File: src/rtl/cache_axi_pkg.sv
// ============================================================================
// Module      : cache_axi_pkg
// Description : Shared encodings and default widths for the cache read
//               arbiter: FSM states, owner codes and default parameters.
// Revision    : 1.0 - initial release
// ============================================================================
`default_nettype none

package cache_axi_pkg;

  localparam int c_DEF_ADDR_WIDTH   = 32;
  localparam int c_DEF_DATA_WIDTH   = 32;
  localparam int c_DEF_STARVE_LIMIT = 4;

  // Arbiter sequencing: pick a winner, present its address, stream its beats
  typedef enum logic [1:0] {
    ST_IDLE = 2'd0,
    ST_ADDR = 2'd1,
    ST_DATA = 2'd2
  } state_t;

  // Which requester currently owns the memory port
  typedef enum logic [1:0] {
    OWN_NONE = 2'd0,
    OWN_IC   = 2'd1,
    OWN_DC   = 2'd2
  } owner_t;

endpackage

`default_nettype wire

File: src/rtl/read_arb_pick.sv
// ============================================================================
// Module      : read_arb_pick
// Description : Combinational winner selection between the instruction and
//               data cache requesters. Data side normally wins; the
//               instruction side wins once it has been starved long enough.
// Revision    : 1.0 - initial release
// ============================================================================
`default_nettype none

module read_arb_pick (
  input  logic ic_valid,
  input  logic dc_valid,
  input  logic starve_hit,
  output logic grant_ic,
  output logic grant_dc
);

  // Instruction side wins only when alone or when its starvation count is full
  assign grant_ic = ic_valid & (~dc_valid | starve_hit);
  assign grant_dc = dc_valid & ~grant_ic;

endmodule

`default_nettype wire

File: src/rtl/cache_read_arbiter.sv
// ============================================================================
// Module      : cache_read_arbiter
// Description : Two-requester read arbiter (instruction cache, data cache)
//               sharing one memory read port. One burst in flight at a time;
//               the address phase is registered, the data phase is routed
//               combinationally to the current owner.
// Revision    : 1.0 - initial release
// ============================================================================
`default_nettype none

module cache_read_arbiter
  import cache_axi_pkg::*;
#(
  parameter int ADDR_WIDTH   = c_DEF_ADDR_WIDTH,
  parameter int DATA_WIDTH   = c_DEF_DATA_WIDTH,
  parameter int STARVE_LIMIT = c_DEF_STARVE_LIMIT
) (
  input  logic                  clk,
  input  logic                  rst,
  // instruction cache
  input  logic [ADDR_WIDTH-1:0] ic_araddr,
  input  logic                  ic_arvalid,
  output logic                  ic_arready,
  output logic [DATA_WIDTH-1:0] ic_rdata,
  output logic                  ic_rvalid,
  output logic                  ic_rlast,
  input  logic                  ic_rready,
  // data cache
  input  logic [ADDR_WIDTH-1:0] dc_araddr,
  input  logic                  dc_arvalid,
  output logic                  dc_arready,
  output logic [DATA_WIDTH-1:0] dc_rdata,
  output logic                  dc_rvalid,
  output logic                  dc_rlast,
  input  logic                  dc_rready,
  // memory
  output logic [ADDR_WIDTH-1:0] m_araddr,
  output logic                  m_arvalid,
  input  logic                  m_arready,
  input  logic [DATA_WIDTH-1:0] m_rdata,
  input  logic                  m_rvalid,
  input  logic                  m_rlast,
  output logic                  m_rready
);

  // Counter must be able to hold STARVE_LIMIT itself; keep at least one bit
  localparam int                 c_CNT_W = (STARVE_LIMIT < 1) ? 1 : $clog2(STARVE_LIMIT + 1);
  localparam logic [c_CNT_W-1:0] c_LIMIT = c_CNT_W'(STARVE_LIMIT);
  localparam logic [c_CNT_W-1:0] c_ONE   = c_CNT_W'(1);

  state_t                r_state;
  state_t                w_state_nxt;
  owner_t                r_owner;
  owner_t                w_owner_nxt;
  logic [c_CNT_W-1:0]    r_starve_cnt;
  logic [c_CNT_W-1:0]    w_starve_nxt;
  logic [ADDR_WIDTH-1:0] r_araddr;
  logic [ADDR_WIDTH-1:0] w_araddr_nxt;

  logic w_starve_hit;
  logic w_grant_ic;
  logic w_grant_dc;
  logic w_in_addr;
  logic w_in_data;
  logic w_own_ic;
  logic w_own_dc;
  logic w_last_beat;

  assign w_starve_hit = (r_starve_cnt == c_LIMIT);
  assign w_in_addr    = (r_state == ST_ADDR);
  assign w_in_data    = (r_state == ST_DATA);
  assign w_own_ic     = (r_owner == OWN_IC);
  assign w_own_dc     = (r_owner == OWN_DC);
  assign w_last_beat  = m_rvalid & m_rready & m_rlast;

  read_arb_pick u_pick (
    .ic_valid   (ic_arvalid),
    .dc_valid   (dc_arvalid),
    .starve_hit (w_starve_hit),
    .grant_ic   (w_grant_ic),
    .grant_dc   (w_grant_dc)
  );

  // State, owner, starvation count and latched address; reset abandons any burst
  always_ff @(posedge clk or negedge rst) begin
    if (!rst) begin
      r_state      <= ST_IDLE;
      r_owner      <= OWN_NONE;
      r_starve_cnt <= '0;
      r_araddr     <= '0;
    end else begin
      r_state      <= w_state_nxt;
      r_owner      <= w_owner_nxt;
      r_starve_cnt <= w_starve_nxt;
      r_araddr     <= w_araddr_nxt;
    end
  end

  // Next-state: grant in IDLE, wait for address accept, run until the last beat
  always_comb begin
    w_state_nxt  = r_state;
    w_owner_nxt  = r_owner;
    w_starve_nxt = r_starve_cnt;
    w_araddr_nxt = r_araddr;
    case (r_state)
      ST_IDLE: begin
        if (w_grant_ic) begin
          w_state_nxt  = ST_ADDR;
          w_owner_nxt  = OWN_IC;
          w_araddr_nxt = ic_araddr;
          w_starve_nxt = '0;
        end else if (w_grant_dc) begin
          w_state_nxt  = ST_ADDR;
          w_owner_nxt  = OWN_DC;
          w_araddr_nxt = dc_araddr;
          if (!w_starve_hit) begin
            w_starve_nxt = r_starve_cnt + c_ONE;
          end
        end
      end
      ST_ADDR: begin
        if (m_arready) begin
          w_state_nxt = ST_DATA;
        end
      end
      ST_DATA: begin
        if (w_last_beat) begin
          w_state_nxt = ST_IDLE;
          w_owner_nxt = OWN_NONE;
        end
      end
      default: begin
        w_state_nxt = ST_IDLE;
        w_owner_nxt = OWN_NONE;
      end
    endcase
  end

  // Address phase is driven purely from registered state
  assign m_araddr   = r_araddr;
  assign m_arvalid  = w_in_addr;
  assign ic_arready = w_in_addr & w_own_ic & m_arready;
  assign dc_arready = w_in_addr & w_own_dc & m_arready;

  // Data phase: owner sees memory beats, memory sees owner's back-pressure
  assign m_rready  = w_in_data & ((w_own_ic & ic_rready) | (w_own_dc & dc_rready));
  assign ic_rvalid = w_in_data & w_own_ic & m_rvalid;
  assign ic_rlast  = w_in_data & w_own_ic & m_rlast;
  assign ic_rdata  = (w_in_data & w_own_ic) ? m_rdata : '0;
  assign dc_rvalid = w_in_data & w_own_dc & m_rvalid;
  assign dc_rlast  = w_in_data & w_own_dc & m_rlast;
  assign dc_rdata  = (w_in_data & w_own_dc) ? m_rdata : '0;

endmodule

`default_nettype wire

File: config.mk
export PLATFORM = asap7
export DESIGN_NAME = cache_read_arbiter
export DESIGN_NICKNAME = d
export VERILOG_FILES = /design/src/rtl/cache_axi_pkg.sv /design/src/rtl/read_arb_pick.sv /design/src/rtl/cache_read_arbiter.sv
export SDC_FILE = /design/constraint.sdc
export NUM_CORES = 1
export LEC_CHECK = 0
export BUFFER_PORTS_ARGS = -buffer_cell BUFx2_ASAP7_75t_R
export CORE_ASPECT_RATIO = 1.5
export CORE_MARGIN = 1
export CORE_UTILIZATION = 48
export CORNER = WC
export CTS_BUF_LIST = BUFx16f_ASAP7_75t_R
export DETAILED_ROUTE_END_ITERATION = 8
export PLACE_DENSITY = 0.89
export SYNTH_ARGS = -nofsm -noshare
export SYNTH_HDL_FRONTEND = slang
export SYNTH_SLANG_ARGS = --single-unit
export TNS_END_PERCENT = 5
File: constraint.sdc
# times in ps, capacitances in fF
create_clock -name clk -period 662 [get_ports clk]
set_clock_uncertainty 20 [all_clocks]
set_input_delay 33.1 -clock clk [delete_from_list [all_inputs] [get_ports clk]]
set_output_delay 33.1 -clock clk [all_outputs]
set_load 2 [all_outputs]
==> metrics.txt, run 1 <==
largest driver fanout on the critical path 22; end of the worst register-to-register path m_araddr[6]; DPL Wire Length around 960 um; post-layout minimum cycle time between 500 and 600 ps; startpoint-to-endpoint class of the critical path register to output port; top cell family by delay on the critical path simple AND/OR/NAND/NOR gates; Synth top area share between 30% and 40%; most numerous cell in the Yosys netlist AND2x2; total of warnings raised by yosys 1; buffers from clock root to sink, at most 2; startpoint of the worst hold path dc_araddr[23]; global-route usage over all layers around 11%; drt initial violations between 100 and 150; Pre-antenna DRT Iters 4; count of final max-slew check failures 0; failing checks hold timing; diode count 0; critical path capture point type output port; CTS root buffer BUFx16f; Lkg Pwr approximately 750 nW; number of buffers added on ports between 200 and 250; total power density per cell area ~6300 mW/mm^2; setup TNS 0 ps; Syn Std Cell Area approximately 39 um^2; buffers and inverters on the worst path 3; FF-to-FF setup slack between 100 and 150 ps; FFs w/ async S/R, synth 100%; number of top-level design ports ~210; Critical Path RT 609 ps; Distinct cells, synth 25; detail-routed via count per cell 5.97; class of the worst hold path primary input to register; Die W around 9.4 um; delay of the slowest cell on the worst path around 100 ps; TritonCTS clock tree built; global-route congestion overflow total 0; Final GP Congestion just over 0.6; pin count of the biggest net entering global routing 40; top area cells in the synthesized netlist DFFASRHQNx1, AND2x2, AOI221x1; total wire length after detailed routing 1.19 mm; highest ir drop seen on vdd 0.00286 V; total number of placement rows 40; top cells by instance count after synthesis AND2x2, INVx1, DFFASRHQNx1; Post-Syn Instances 304; most used flip-flop cell after synthesis DFFASRHQNx1; biggest area consumer among synthesized cells DFFASRHQNx1; fraction of layout instances using a drive strength above 1 61.7%; number of global-route vias before repair roughly 3.7k; synthesis-stage register bit count 39; number of cells on the worst hold path 3; Hold Worst Slack -0.351 ps; Final nets 668; global-route wire length before repair 1.78 mm; worst-skew pair later-pin latency 55 ps; period utilization between 80% and 90%; core area slightly below 80 um^2; data arrival time of the worst path 488 ps; crit-path cells INVx1 > AND2x2 > AND3x1 > BUFx3 > AND2x2 > BUFx2; area overhead of the layout relative to synthesis 53.8%; htree depth 2; standard cell with the maximum stage delay on the critical path DFFASRHQNx1; relative slew slack between 20% and 30%; Critical Path Start Type register; buffer count from post-CTS setup fixing 0; RSZ-0062 raised after global routing false; overall power of the completed layout ~0.38 mW; total stage count of the critical path 6; routed via count roughly 3.8k; detailed-route wire length per cell roughly 1.9 um; max-capacitance violation count 0; startpoint of the most critical register-to-register path r_state[0]; Fmax 1850 MHz; final setup slack of the worst path ~120 ps; vertical die dimension around 13 um; die area ~120 um^2; final antenna-violating net count 0; average instance area after synthesis ~0.13 um^2; detailed-route DRC error count 0; launch point of the critical path r_state[1]; Clock transition at path regs ~16 ps; result of the run finished with violations; actual slew at the worst max-slew pin approximately 260 ps; Final Hold Violating Endpoints 1; Post-Place Setup Slack about 180 ps; most frequent CP cell AND2x2; number of fill cells ~430; FF-to-FF path depth 6; starting density of the core 49.6%; sequential fraction of the synthesis area a little under two fifths; clock sink count 39; cell area after placement roughly 57 um^2; hold endpoint m_araddr[23]; finished layout cell area approximately 61 um^2; Setup violations, final 0; number of clock buffers inserted by TritonCTS 5
==> per-stage QoR <==
stage	util (%)	std cells	hold WS, ps
floorplan	-	342	-15.1
global placement	71.8	612	54.8
detailed placement	71.8	612	55.3
CTS	76.3	644	0.147
global route	76.3	644	1.36
finish	76.3	644	-0.351
==> power breakdown <==
part	internal, mW	leakage [nW]	total, mW	switching [mW]
clock	0.0423	38.9	0.0655	0.0232
combinational	0.0971	617	0.198	0.101
sequential	0.0963	96.1	0.114	0.0179
total	0.236	752	0.378	0.142
==> flip-flops by register name, indices dropped and copies added, names as in the netlist <==
register	flops
m_araddr	32
r_state	2
r_starve_cnt	3
r_owner	2
==> what timing repair did <==
action,4_1_cts,5_1_grt
resized for setup,0,0
hold buffers,24,0
endpoints found under the hold margin,17,0
==> logic make-up (layout without fill, tap and decap cells) <==
group | count (synthesis) | in the layout | share of synthesized area, %
buf+inv | 77 | 299 | 11.0
flops | 39 | 39 | 37.6
other cells | 1 | 39 | 0.111
simple gates | 137 | 137 | 31.4
compound gates | 50 | 50 | 19.9
==> layout make-up <==
type | count | area (um^2) | share of cell area (%)
multi-input cells | 187 | 20.2 | 33.3
repair buffers | 236 | 17.3 | 28.5
flip-flops and latches | 39 | 14.8 | 24.4
inverters | 55 | 2.41 | 3.98
well taps | 80 | 2.33 | 3.86
tie cells | 39 | 1.71 | 2.82
clock buffers | 5 | 1.60 | 2.65
clock inverters | 3 | 0.233 | 0.386
==> worst register-to-register path, stage by stage (launching register included) <==
cell         delay, ps
DFFASRHQNx1        116
AND2x2              62
OAI21x1             54
BUFx5              117
AND2x2              54
AO221x1             31
BUFx2               31
==> routing by layer <==
metal  wire length (um)  vias up  global-route usage, %
M6                    0        0                      0
M1                    -     1479                      -
M3                  576      344                   24.1
M2                  389     1913                   22.2
M5                   83        2                   4.32
M4                  144      104                   4.97
M7                    0        -                      0
==> how the worst max path moves through the flow <==
stage                        end  slack [ps]
floorplan           m_araddr[10]         253
global placement     m_araddr[9]         184
detailed placement  m_araddr[14]         177
CTS                 ic_rdata[29]         116
global route        ic_rdata[29]          98
finish              ic_rdata[26]         120
==> cells in the final DEF, fill, tap and decap left out, types with 2 or more instances in the layout <==
cell / synthesis / layout
OAI21x1: 3 / 3
AOI21x1: 2 / 2
AOI221x1: 16 / 16
AND2x2: 87 / 87
TIEHIx1: 1 / 39
DFFASRHQNx1: 39 / 39
NAND2x1: 2 / 2
BUFx16f: 0 / 5
OA21x2: 5 / 5
INVx1: 55 / 55
AO21x1: 3 / 3
AO221x1: 9 / 9
AND3x1: 10 / 10
AO221x2: 9 / 9
BUFx2: 14 / 234
AND4x1: 17 / 17
NOR2x1: 18 / 18
Note: power is estimated with default switching activity, not from simulation.
==> run 2, diff against run 1 <==
--- a/config.mk
+++ b/config.mk
@@ -8,11 +8,11 @@
 export BUFFER_PORTS_ARGS = -buffer_cell BUFx2_ASAP7_75t_R
 export CORE_ASPECT_RATIO = 1.5
 export CORE_MARGIN = 1
-export CORE_UTILIZATION = 48
+export CORE_UTILIZATION = 40
 export CORNER = WC
 export CTS_BUF_LIST = BUFx16f_ASAP7_75t_R
 export DETAILED_ROUTE_END_ITERATION = 8
-export PLACE_DENSITY = 0.89
+export PLACE_DENSITY = 0.79
 export SYNTH_ARGS = -nofsm -noshare
 export SYNTH_HDL_FRONTEND = slang
 export SYNTH_SLANG_ARGS = --single-unit
==> constraint.sdc (replaced) <==
# times in ps, capacitances in fF
create_clock -name clk -period 495 [get_ports clk]
set_clock_uncertainty 20 [all_clocks]
set_input_delay 24.75 -clock clk [delete_from_list [all_inputs] [get_ports clk]]
set_output_delay 24.75 -clock clk [all_outputs]
set_load 2 [all_outputs]
==> run 2 against run 1 <==
Against the previous run:
- the run now ends clean
- sequential power up 32%
- critical path depth unchanged
- final cell count grew 6.1%
- sequential share of layout area shrank 1.0 points
- clock power increased by 30%
- critical endpoint is now dc_rdata[7]
- clock-buffer cell count stayed put
- hold slack better by 7.4 ps
- global-route usage is 1.2 points lower
==> metrics.txt, run 2 (synthesis results as in run 1) <==
commonest cells after routing, fill and taps aside BUFx2, AND2x2, INVx1 (unchanged); CTS root buffer BUFx16f (unchanged); detail-routed via count per cell 5.78 (was 5.97); largest driver fanout on the critical path 26 (was 22); class of the worst hold path primary input to register (unchanged); total instance count after detailed placement 625 (was 612); most common cell after layout, fill and taps aside BUFx2 (unchanged); max-capacitance violation count 0 (unchanged); detailed-route DRC error count 0 (unchanged); highest ir drop seen on vdd 0.00246 V (was 0.00286 V); Layout Cells excl Fill 683 (was 644); starting density of the core 41.2% (was 49.6%); global-route wire length before repair 1.86 mm (was 1.78 mm); TritonCTS clock tree built (unchanged); global-route congestion overflow total 0 (unchanged); final antenna-violating net count 0 (unchanged); DPL Wire Length 967 um (was 963 um); post-layout minimum cycle time between 400 and 500 ps; worst-skew pair later-pin latency 55 ps (about the same); actual slew at the worst max-slew pin 227 ps (was 255 ps); data arrival time of the worst path 429 ps (was 488 ps); net load switching power 0.191 mW (was 0.142 mW); Fmax about 2100 MHz; relative slew slack 29.1% (was 20.3%); fraction of layout instances using a drive strength above 1 64.0% (was 61.7%); Pre-antenna DRT Iters 4 (unchanged); number of clock buffers inserted by TritonCTS 5 (unchanged); number of top-level design ports 209 (unchanged); core area 95.6 um^2 (was 79.3 um^2); Final Hold Violating Endpoints 0 (was 1); buffers from clock root to sink, at most 2 (unchanged); standard cell with the maximum stage delay on the critical path DFFASRHQNx1 (unchanged); setup TNS 0 ps (unchanged); Final nets 699 (was 668); drt initial violations 92 (was 101); number of fill cells 516 (was 425); result of the run completed (was finished with violations); Final GP Congestion 0.574 (was 0.610); period utilization a little over nine tenths; count of final max-slew check failures 0 (unchanged); most frequent CP cell AND2x2 (unchanged); pin count of the biggest net entering global routing 34 (was 40); total power density per cell area 8220 mW/mm^2 (was 6250 mW/mm^2); Critical Path Start Type register (unchanged); area overhead of the layout relative to synthesis 60.5% (was 53.8%); total number of placement rows 44 (was 40); routed via count 3948 (was 3842); Multi-input gate area 20.2 um^2 (about the same); max reg flops 32 (unchanged); startpoint-to-endpoint class of the critical path register to output port (unchanged); vertical die dimension 14.1 um (was 13.1 um); part of the total power dissipated in combinational logic 54.7% (was 52.5%); die area 143 um^2 (was 123 um^2); clock sink count 39 (unchanged); Clock transition at path regs 15 ps (was 16 ps); htree depth 2 (unchanged); RSZ-0062 raised after global routing false (unchanged); overall power of the completed layout 0.519 mW (was 0.378 mW); storage element area 14.8 um^2 (unchanged); Die W 10.1 um (was 9.39 um); Pint 0.327 mW (was 0.236 mW); switching part of the total 36.8% (was 37.5%); diode count 0 (unchanged); finished layout cell area 63.1 um^2 (was 60.5 um^2); buffer count from post-CTS setup fixing 0 (unchanged); Setup violations, final 0 (unchanged); Hold Worst Slack 7.08 ps (was -0.351 ps); sequential fraction of design power 28.9% (was 30.2%); crit-path cells INVx2 > AND2x2 > AND3x2 > BUFx6f > AND2x2 > BUFx2 (was INVx1 > AND2x2 > AND3x1 > BUFx3 > AND2x2 > BUFx2); cell area after placement 57.6 um^2 (was 56.9 um^2); Critical Path RT 450 ps (was 609 ps); critical path capture point type output port (unchanged); number of buffers added on ports 208 (unchanged); Lkg Pwr 790 nW (was 752 nW); delay of the slowest cell on the worst path 107 ps (was 101 ps); clock share of power 16.4% (was 17.3%); total wire length after detailed routing 1.22 mm (was 1.19 mm); global-route usage over all layers 10.2% (was 11.4%); detailed-route wire length per cell 1.79 um (was 1.85 um); number of global-route vias before repair 3927 (was 3737)
[run 2: per-stage QoR]
| stage | setup WS, ps | util [%] |
|---|---|---|
| 2_1_floorplan | 85.5 | - |
| 3_3_place_gp | 62.6 | 60.3 |
| 3_5_place_dp | 51.8 | 60.3 |
| 4_1_cts | 10.7 | 66.0 |
| 5_1_grt | 8.25 | 66.0 |
| 6_report | 21.0 | 66.0 |
[run 2: worst max-delay path: cells and delay by family (launching register included)]
| kind | cells | cell delay, ps |
|---|---|---|
| AND/OR/NAND/NOR | 3 | 147 |
| flip-flops | 1 | 107 |
| buffers and inverters | 3 | 115 |
[run 2: worst paths after layout]
path,start,endpoint,slack [ps],cells after the start
max,r_state[1],dc_rdata[7],21,6
min,dc_arvalid,r_starve_cnt[1],7,3
max reg2reg,r_starve_cnt[2],m_araddr[31],28,5
min reg2reg,r_starve_cnt[2],r_starve_cnt[2],62,1
max in group asynchronous,rst,m_araddr[10],303,3
min in group asynchronous,rst,m_araddr[11],17,2
[run 2: what timing repair did]
action / CTS / global route
endpoints found under the hold margin: 44 / 0
hold buffers: 50 / 0
gates resized for setup: 2 / 1
endpoints found under the setup margin: 52 / 48
[run 2: layout make-up]
cell class	count	share of cell area [%]
multi-input cells	187	32.0
repair buffers	267	31.1
flip-flops and latches	39	23.4
well taps	88	4.07
inverters	55	3.83
tie cells	39	2.70
clock buffers	5	2.54
clock inverters	3	0.300
[run 2: power by group through the flow]
| stage | Clock [mW] | Combinational (mW) | Sequential [mW] |
|---|---|---|---|
| after floorplan | 0 | 0.188 | 0.148 |
| after global placement | 0 | 0.257 | 0.150 |
| after detailed placement | 0 | 0.259 | 0.150 |
| after CTS | 0.0863 | 0.283 | 0.150 |
| after global routing | 0.0891 | 0.298 | 0.152 |
| final | 0.0853 | 0.283 | 0.150 |
[run 2: per-layer routing]
layer | wire length (um) | GRT usage, % | vias up
M1 | - | - | 1541
M6 | 0 | 0 | 0
M4 | 156 | 4.35 | 106
M2 | 378 | 19.1 | 1977
M7 | 0 | 0 | -
M3 | 587 | 21.6 | 322
M5 | 100 | 4.80 | 2
==> run 3, diff against run 2 <==
--- a/config.mk
+++ b/config.mk
@@ -6,7 +6,6 @@
 export NUM_CORES = 1
 export LEC_CHECK = 0
 export BUFFER_PORTS_ARGS = -buffer_cell BUFx2_ASAP7_75t_R
-export CORE_ASPECT_RATIO = 1.5
 export CORE_MARGIN = 1
 export CORE_UTILIZATION = 40
 export CORNER = WC
==> run 3 against run 2 <==
Against the previous run:
- die area decreased by 0.57%
- sequential cell count stayed put
- setup slack lost 1.8 ps
- non-clock buffer count is the same
- utilization is 0.91 points lower
- clock-buffer cell count stayed put
- global-route usage down 0.12 points
- final cell count fell by 2.3%
- largest power group unchanged
==> metrics.txt, run 3 (synthesis results as in run 1) <==
highest ir drop seen on vdd 0.00323 V (was 0.00246 V); number of fill cells 512 (was 516); Setup violations, final 0 (unchanged); detailed-route wire length per cell 1.80 um (was 1.79 um); commonest cells after routing, fill and taps aside BUFx2, AND2x2, INVx1 (unchanged); count of final max-slew check failures 0 (unchanged); most common cell after layout, fill and taps aside BUFx2 (unchanged); startpoint-to-endpoint class of the critical path register to output port (unchanged); clock sink count 39 (unchanged); final antenna-violating net count 0 (unchanged); vertical die dimension 11.9 um (was 14.1 um); detailed-route DRC error count 0 (unchanged); Die W 11.9 um (was 10.1 um); pin count of the biggest net entering global routing 35 (was 34); Clock transition at path regs 15 ps (about the same); number of clock buffers inserted by TritonCTS 5 (unchanged); RSZ-0062 raised after global routing false (unchanged); Multi-input gate area 20.2 um^2 (about the same); critical path capture point type output port (unchanged); Final Hold Violating Endpoints 0 (unchanged); starting density of the core 41.0% (was 41.2%); largest driver fanout on the critical path 34 (was 26); area overhead of the layout relative to synthesis 59.0% (was 60.5%); Fmax 2100 MHz (was 2110 MHz); number of buffers added on ports 208 (unchanged); number of global-route vias before repair 3890 (was 3927); post-layout minimum cycle time 476 ps (was 474 ps); global-route congestion overflow total 0 (unchanged); result of the run completed (unchanged); worst-skew pair later-pin latency 56 ps (was 55 ps); number of top-level design ports 209 (unchanged); data arrival time of the worst path 431 ps (was 429 ps); DPL Wire Length 948 um (was 967 um); Post-Place Setup Slack 45.7 ps (was 51.8 ps); switching part of the total 36.9% (was 36.8%); period utilization 96.1% (was 95.8%); buffers from clock root to sink, at most 2 (unchanged); final setup slack of the worst path 19.1 ps (was 21.0 ps); global-route usage over all layers 10.1% (was 10.2%); TritonCTS clock tree built (unchanged); relative slew slack 35.7% (was 29.1%); total power density per cell area 8290 mW/mm^2 (was 8220 mW/mm^2); drt initial violations 115 (was 92); Final GP Congestion 0.555 (was 0.574); max reg flops 32 (unchanged); Pre-antenna DRT Iters 4 (unchanged); setup TNS 0 ps (unchanged); storage element area 14.8 um^2 (unchanged); Final nets 699 (unchanged); net load switching power 0.191 mW (about the same); htree depth 2 (unchanged); routed via count 3974 (was 3948); core area 96.1 um^2 (was 95.6 um^2); total number of placement rows 36 (was 44); Pint 0.326 mW (was 0.327 mW); buffer count from post-CTS setup fixing 0 (unchanged); clock share of power 16.6% (was 16.4%); class of the worst hold path primary input to register (unchanged); part of the total power dissipated in combinational logic 54.4% (was 54.7%); fraction of layout instances using a drive strength above 1 63.9% (was 64.0%); sequential fraction of design power 29.0% (was 28.9%); diode count 0 (unchanged); Critical Path Start Type register (unchanged); global-route wire length before repair 1.85 mm (was 1.86 mm); Lkg Pwr 785 nW (was 790 nW); die area 142 um^2 (was 143 um^2); actual slew at the worst max-slew pin 206 ps (was 227 ps); total wire length after detailed routing 1.20 mm (was 1.22 mm); Critical Path RT 450 ps (about the same); CTS root buffer BUFx16f (unchanged); detail-routed via count per cell 5.96 (was 5.78); max-capacitance violation count 0 (unchanged); overall power of the completed layout 0.518 mW (was 0.519 mW)
-- run 3: final timing paths --
path	from	end	slack, ps	cells past startpoint
max	r_state[1]	ic_rdata[9]	19	6
min	dc_arvalid	r_starve_cnt[1]	8	3
max reg2reg	r_state[0]	m_araddr[31]	39	5
min reg2reg	r_starve_cnt[2]	r_starve_cnt[2]	65	1
max in group asynchronous	rst	m_araddr[11]	320	3
min in group asynchronous	rst	m_araddr[8]	10	2
-- run 3: area by class of cell --
| type | count | share of cell area, % |
|---|---|---|
| Tap cell | 72 | 3.36 |
| Clock buffer | 5 | 2.56 |
| Inverter | 55 | 3.87 |
| Multi-Input combinational cell | 187 | 32.3 |
| Clock inverter | 3 | 0.303 |
| Timing Repair Buffer | 267 | 31.3 |
| Sequential cell | 39 | 23.6 |
| Tie cell | 39 | 2.73 |
-- run 3: repair_timing --
item	CTS	global route
resized for setup	0	4
endpoints found under the hold margin	63	0
setup endpoints to repair	0	77
hold buffers	50	0
-- run 3: routing by layer --
metal / vias up / global-route usage [%] / routed length, um
M3: 304 / 21.0 / 578
M2: 2032 / 20.8 / 406
M1: 1541 / - / -
M6: 0 / 0 / 0
M7: - / 0 / 0
M4: 97 / 4.42 / 142
M5: 0 / 3.02 / 72
-- run 3: metrics by stage --
| step | hold slack (ps) | cells | cell area (um^2) | utilization [%] |
|---|---|---|---|---|
| floorplan | -23.5 | 342 | 41.0 | - |
| global placement | 46.4 | 609 | 57.1 | 59.4 |
| detailed placement | 46.9 | 609 | 57.1 | 59.4 |
| CTS | 7.73 | 667 | 62.5 | 65.1 |
| global route | 10.4 | 667 | 62.5 | 65.1 |
| finish | 8.36 | 667 | 62.5 | 65.1 |
-- run 3: power by group through the flow --
| stage | combinational (mW) | sequential [mW] | clock [mW] |
|---|---|---|---|
| 2_1_floorplan | 0.188 | 0.148 | 0 |
| 3_3_place_gp | 0.254 | 0.150 | 0 |
| 3_5_place_dp | 0.259 | 0.150 | 0 |
| 4_1_cts | 0.282 | 0.150 | 0.0867 |
| 5_1_grt | 0.297 | 0.153 | 0.0896 |
| 6_report | 0.282 | 0.150 | 0.0862 |
-- run 3: worst max-delay path: stages, from the launching register on --
cell and delay, ps:
DFFASRHQNx1 108, INVx2 33, AND2x2 43, AND3x1 37
BUFx4 64, AND2x2 47, BUFx2 32
